### src/rtl/bresp_gen.sv
// bresp_gen: AXI B-channel generator. Queues accepted AW IDs in order and
// releases one response per in-order write-commit pulse.
`default_nettype none

module bresp_gen #(
  parameter int ID_WIDTH  = 4,
  parameter int DEPTH     = 16,
  parameter int AFULL_THR = 14
) (
  input  logic                      clk,
  input  logic                      rst,
  input  logic                      aw_fire_i,
  input  logic [ID_WIDTH-1:0]       awid_i,
  input  logic                      wr_done_i,
  output logic [ID_WIDTH-1:0]       bid_o,
  output logic                      bvalid_o,
  input  logic                      bready_i,
  output logic                      afull_o,
  output logic [$clog2(DEPTH):0]    outstanding_o,
  output logic                      err_o
);

  localparam int PW = $clog2(DEPTH);
  localparam int CW = PW + 1;

  logic [ID_WIDTH-1:0] id_mem [DEPTH];
  logic [PW-1:0]       wr_ptr;
  logic [PW-1:0]       rd_ptr;
  logic [CW-1:0]       occ;
  logic [CW-1:0]       occ_nxt;
  logic [CW-1:0]       done_cnt;
  logic                load;
  logic                push_ok;
  logic                commit_ok;

  // A same-cycle pop frees the slot, so a full queue may still accept a push.
  assign load      = (occ != '0) && (done_cnt != '0) && (!bvalid_o || bready_i);
  assign push_ok   = aw_fire_i && ((occ != CW'(DEPTH)) || load);
  assign commit_ok = wr_done_i && (done_cnt < occ);
  assign occ_nxt   = occ + CW'(push_ok) - CW'(load);

  assign outstanding_o = occ + CW'(bvalid_o);

  always_ff @(posedge clk) begin
    if (!rst && push_ok) begin
      id_mem[wr_ptr] <= awid_i;
    end
  end

  always_ff @(posedge clk) begin
    if (rst) begin
      wr_ptr   <= '0;
      rd_ptr   <= '0;
      occ      <= '0;
      done_cnt <= '0;
      bid_o    <= '0;
      bvalid_o <= 1'b0;
      afull_o  <= 1'b0;
      err_o    <= 1'b0;
    end else begin
      occ      <= occ_nxt;
      done_cnt <= done_cnt + CW'(commit_ok) - CW'(load);
      afull_o  <= (occ_nxt >= CW'(AFULL_THR));
      if (push_ok) begin
        wr_ptr <= wr_ptr + PW'(1);
      end
      if (load) begin
        bid_o    <= id_mem[rd_ptr];
        bvalid_o <= 1'b1;
        rd_ptr   <= rd_ptr + PW'(1);
      end else if (bready_i) begin
        bvalid_o <= 1'b0;
      end
      if ((aw_fire_i && !push_ok) || (wr_done_i && !commit_ok)) begin
        err_o <= 1'b1;
      end
    end
  end

endmodule

`default_nettype wire
### config.mk
export PLATFORM = asap7
export DESIGN_NAME = bresp_gen
export DESIGN_NICKNAME = d
export VERILOG_FILES = /design/src/rtl/bresp_gen.sv
export SDC_FILE = /design/constraint.sdc
export NUM_CORES = 1
export LEC_CHECK = 0
export ABC_AREA = 1
export BUFFER_PORTS_ARGS = -buffer_cell BUFx2_ASAP7_75t_R
export CAP_MARGIN = 15
export CORE_MARGIN = 1
export CORE_UTILIZATION = 45
export CORNER = TC
export CTS_BUF_LIST = BUFx16f_ASAP7_75t_R
export CTS_CLUSTER_SIZE = 12
export DETAILED_ROUTE_END_ITERATION = 10
export PLACE_DENSITY = 0.65
export SLEW_MARGIN = 20
export SYNTH_ARGS = -nofsm -noshare
export SYNTH_HDL_FRONTEND = slang
export SYNTH_SLANG_ARGS = --single-unit
### constraint.sdc
# times in ps, capacitances in fF
create_clock -name clk -period 395 [get_ports clk]
set_input_delay 39.5 -clock clk [delete_from_list [all_inputs] [get_ports clk]]
set_output_delay 39.5 -clock clk [all_outputs]
set_load 1 [all_outputs]
* Word-level counts from Yosys, hierarchy flattened
Memory sizes are Yosys's and may differ from the RTL's. A register that Yosys moved wholly into a read port is not among the register bits. Cells that the tools add are included.
Word-level totals: bits of input ports 9, output and inout bits 12, memories 1, register bits 21, RAM bits 64, logic and storage cells 39
Operators by class: equality and inequality tests 1, order comparisons 2, reduce and logical (&&, ||, !) cells 17, add/subtract/negate cells 7, multiplexer cells 4
Memory list:
- id_mem | depth 16, bits a word 4, rd ports 1, clocked after Yosys merged registers in 1, wr ports 1, RTL line 26 | logic [ID_WIDTH-1:0] id_mem [DEPTH];
Operators with widths (number):
- adder 5 x 1 -> 5 bit | 3
- nonzero test 5 bit | 2
- subtractor 5 x 1 -> 5 bit | 2
- adder 4 x 1 -> 4 bit (second input constant) | 2
- logical AND 1 bit | 7
- >= comparator 5 x 4 -> 1 bit (second input constant) | 1
- less-than comparator 5 bit | 1
- != test 5 bit (second input constant) | 1
- zero test 1 bit | 4
- two-way mux 1 bit | 4
- logical OR 1 bit | 3
- nonzero test 2 bit | 1

* Logic depth before layout (Yosys ltp)
word-level depth 8, gate-level depth with buffers 16

* Worst setup path after synthesis
OpenSTA, ideal clock, no wires.
kind flip-flop to flip-flop, start point register done_cnt[1], end point register afull_o, period minus slack after synthesis 409.6 ps, buffers on the path 0, path slack -14.6 ps, stages on the path, launching flop included 15, setup time 20.8 ps, arrival time 388.8 ps, cell sequence DFFHQNx1 NAND2x1 NOR2x1 NAND2x2 NAND3x2 NOR2x1 OAI21x1 FAx1 INVx1 OA21x2 AO21x1 XOR2x2 AND2x2 INVx1 OAI21x1
On the way: cells in the longest elaborated chain, start to end 8
Ends and longest elaborated chain:
- start, declared | RTL line 31 | logic [CW-1:0] done_cnt;
- start signal, assigned | RTL line 62 | done_cnt <= done_cnt + CW'(commit_ok) - CW'(load);
- nonzero test 5 bit * | RTL line 37 | assign load = (occ != '0) && (done_cnt != '0) && (!bvalid_o || bready_i);
- logical AND 1 bit * (2 in a row) | RTL line 37
- logical OR 1 bit | RTL line 38 | assign push_ok = aw_fire_i && ((occ != CW'(DEPTH)) || load);
- logical AND 1 bit | RTL line 38
- adder 5 x 1 -> 5 bit | RTL line 40 | assign occ_nxt = occ + CW'(push_ok) - CW'(load);
- subtractor 5 x 1 -> 5 bit * | RTL line 40
- >= comparator 5 x 4 -> 1 bit * | RTL line 63 | afull_o <= (occ_nxt >= CW'(AFULL_THR));
- end signal, assigned | RTL line 63
- end, declared | RTL line 18 | output logic afull_o,
Every way passes the cells marked *; elsewhere a longest branch is shown, timed or not. A chain may end at the register's enable or synchronous reset.

* Worst setup path after layout
start point register occ[3], end point register done_cnt[4]
On the way: cells in the longest elaborated chain, start to end 4
Ends and longest elaborated chain:
- start, declared | RTL line 29 | logic [CW-1:0] occ;
- start signal, assigned | RTL line 61 | occ <= occ_nxt;
- less-than comparator 5 bit / nonzero test 5 bit (equally long branches) | RTL line 39, 37
- logical AND 1 bit, on equally long branches | RTL line 39, 37
- adder 5 x 1 -> 5 bit / logical AND 1 bit (equally long branches) | RTL line 62, 37
- subtractor 5 x 1 -> 5 bit * | RTL line 62
Marked as above.

==> results.toml <==
[logic_synthesis]
yosys.area.top_type_share_pct = 37.6
yosysSeqAreaShare_pct = 37.6
synth_xor_area_share_pct = 1.86
netlist-cell-type-count = 30
synth_area_leaders = "DFFHQNx1 38%, OAI21x1 9.3%, AO21x1 9.3%"
syn_avg_cell_area_um2 = 0.128
synth_cells = 538
yosys.area.top_type = "DFFHQNx1"
ys_seq_elements = 89
synth-compound-area-share_pct = 32.8
syn-cell-area_um2 = 68.9
synth_comb_area_leader = "compound AO/OA/AOI/OAI gates"
synthSimpleGateAreaFrac_pct = 18.6
synth_nets = 549
synthAdderAreaFrac_pct = 0.592
synth_warnings = 1

[finish]
layout-drive-gt1-share_pct = 27.7
multi_input_area_um2 = 37.3
syn2layout_area_growth_pct = 9.79
nNetsFinal = 574
register_area_um2 = 26.0
final_util_pct = 50.6
nFillCells = 797
diodes = 0

[floorplan]
core-area_um2 = 150
die_area_um2 = 207
die_y_um = 14.4
rows = 45
die_x_um = 14.4
start_util_pct = 46.1
ios = 21

[status]
outcome = "finished clean"

[route]
vias_per_cell = 7.02
wirelength_um = 1310
remaining_drc_errors = 0
ant_nets = 0
first_pass_iters = 4
dr.first_iter.drc_count = 95
via_count = 4609
wl_per_cell_um = 1.99

[hold_path]
hold_start = "rst"
hp-class = "in -> reg"
hold_path_end = "occ[2]"
hold_path_depth = 2

[sta]
max_freq_ghz = 2.65
rsz0062_at_grt = "no"
setup_tns_ps = 0
fin_crit_sh_pct = 95.4
worst_pin_slew_ps = 205
finalWorstSetupSlack_ps = 18.3
whs_ps = 29.3
final_hold_viol_count = 0
setup_viol_count_final = 0
fin_crit_ps = 377
final_max_slew_viol_count = 0
slew_headroom_pct = 36.0
fin_worst_skew_ps = 5.38

[cts]
root_buffer = "BUFx16f"
cts_tree = "done"
clock_latency_ps = 50
clk_pin_slew_ps = 12
clockBufferDepth = 2
ctsHtreeMaxLevel = 3
numCtsBuffers = 9
clkSinkCount = 89
hold_buffers = 0

[power_and_ir_drop]
ir_drop_mv = 4.12
p_leak_nw = 68.8
p_per_area_mw_per_mm2 = 16100

[global_routing]
grt_max_degree = 21
grtUsageTotal_pct = 7.86
grt_pass1_wl_um = 2070
grt.overflow.total = 0
grt_pass1_vias = 4231

[place]
place.port_buffers = 20
dp_slack_ps = 8.01
globalplace.congestion = 0.556
dp_hpwl_um = 941

[setup_path]
regToRegEndpoint = "done_cnt[4]"
worstSetupEndpointType = "register"
required_ps = 433
rr_worst_depth = 12
worstPathArrival_ps = 415
r2r_start = "occ[3]"
critPathMaxFanout = 3
path_class = "reg -> reg"
startpoint_type = "register"
r2r_slack_ps = 18

[run]
maxCapViolations = 0
[logic make-up after synthesis]
group | after synthesis
buffers and inverters | 92
AO/OA/AOI/OAI | 214
flip-flops | 89
adder cells (fa/ha/maj) | 2
XOR/XNOR | 8
AND/OR/NAND/NOR | 133
[cells in the final DEF, fill, tap and decap left out, types with 21 or more instances in the layout]
cell / Yosys / final
OA21x2: 32 / 32
NOR2x1: 27 / 25
AO21x2: 21 / 21
DFFHQNx1: 89 / 88
AO21x1: 73 / 73
OAI21x1: 55 / 55
OR3x1: 24 / 24
INVx1: 59 / 59
NAND2x1: 46 / 45
[metal layers]
metal,routed length (µm),vias up,GRT usage [%]
M1,-,1851,-
M2,534,2532,18.8
M3,647,201,15.4
M4,99,25,1.69
M5,24,0,2.37
M6,0,0,0
M7,0,-,0
[critical path: stages, from the launching register on]
cell	delay (ps)
DFFHQNx1	66
BUFx3	27
INVx1	14
AO22x1	31
AOI22x1	19
AOI21x1	24
XOR2x2	41
AND2x2	25
FAx1	24
BUFx3	28
AOI22x1	17
AND2x2	24
OA21x2	20
[area by class of cell]
type | count | area share (%)
clock inverters | 6 | 0.482
flip-flops and latches | 89 | 34.3
repair buffers | 44 | 4.93
well taps | 90 | 3.47
multi-input cells | 357 | 49.3
clock buffers | 9 | 3.81
inverters | 62 | 3.68
[synthesized netlist by cell type (all sizes together)]
cell type	instances
AO21	94
DFFHQN	89
INV	62
OAI21	55
NAND2	54
OA21	32
BUF	30
NOR2	29
OR3	24
AOI21	12
AND2	11
AND3	10
XOR2	8
OA211	7
AO221	6
NAND3	4
AOI221	3
AOI22	3
AO22	2
FA	2
NOR3	1
[state kept, by name, indices dropped and copies added (netlist names)]
name      flops
afull_o       1
bid_o         4
bvalid_o      1
done_cnt      5
err_o         1
id_mem       64
occ           5
rd_ptr        4
wr_ptr        4
[how the worst max path moves through the flow]
stage | start | slack [ps] | depth (start not counted) | to
global route | occ[2] | 5 | 12 | id_mem[8][1]
detailed placement | occ[3] | 8 | 12 | id_mem[2][2]
floorplan | done_cnt[1] | 0.08 | 14 | afull_o
finish | occ[3] | 18 | 12 | done_cnt[4]
global placement | occ[3] | 11 | 12 | id_mem[2][0]
CTS | occ[3] | 0.4 | 11 | id_mem[12][1]
[through the flow]
stage | power (mW) | instances | cell area [µm²]
floorplan | 0.859 | 538 | 69.1
global placement | 0.940 | 638 | 72.0
detailed placement | 0.944 | 638 | 72.0
CTS | 1.21 | 653 | 75.2
global route | 1.26 | 657 | 75.7
finish | 1.22 | 657 | 75.7
[timing repair]
item                                    CTS  global route
gates resized for setup                   0             5
endpoints found under the setup margin    0            53
setup buffers                             0             4
[where the power goes]
group | switching [mW] | leakage [nW] | internal (mW)
Combinational | 0.286 | 44.3 | 0.255
Sequential | 0.0400 | 19.6 | 0.367
Clock | 0.107 | 4.94 | 0.160
Total | 0.433 | 68.8 | 0.782
Note: power is estimated with default switching activity, not from simulation.
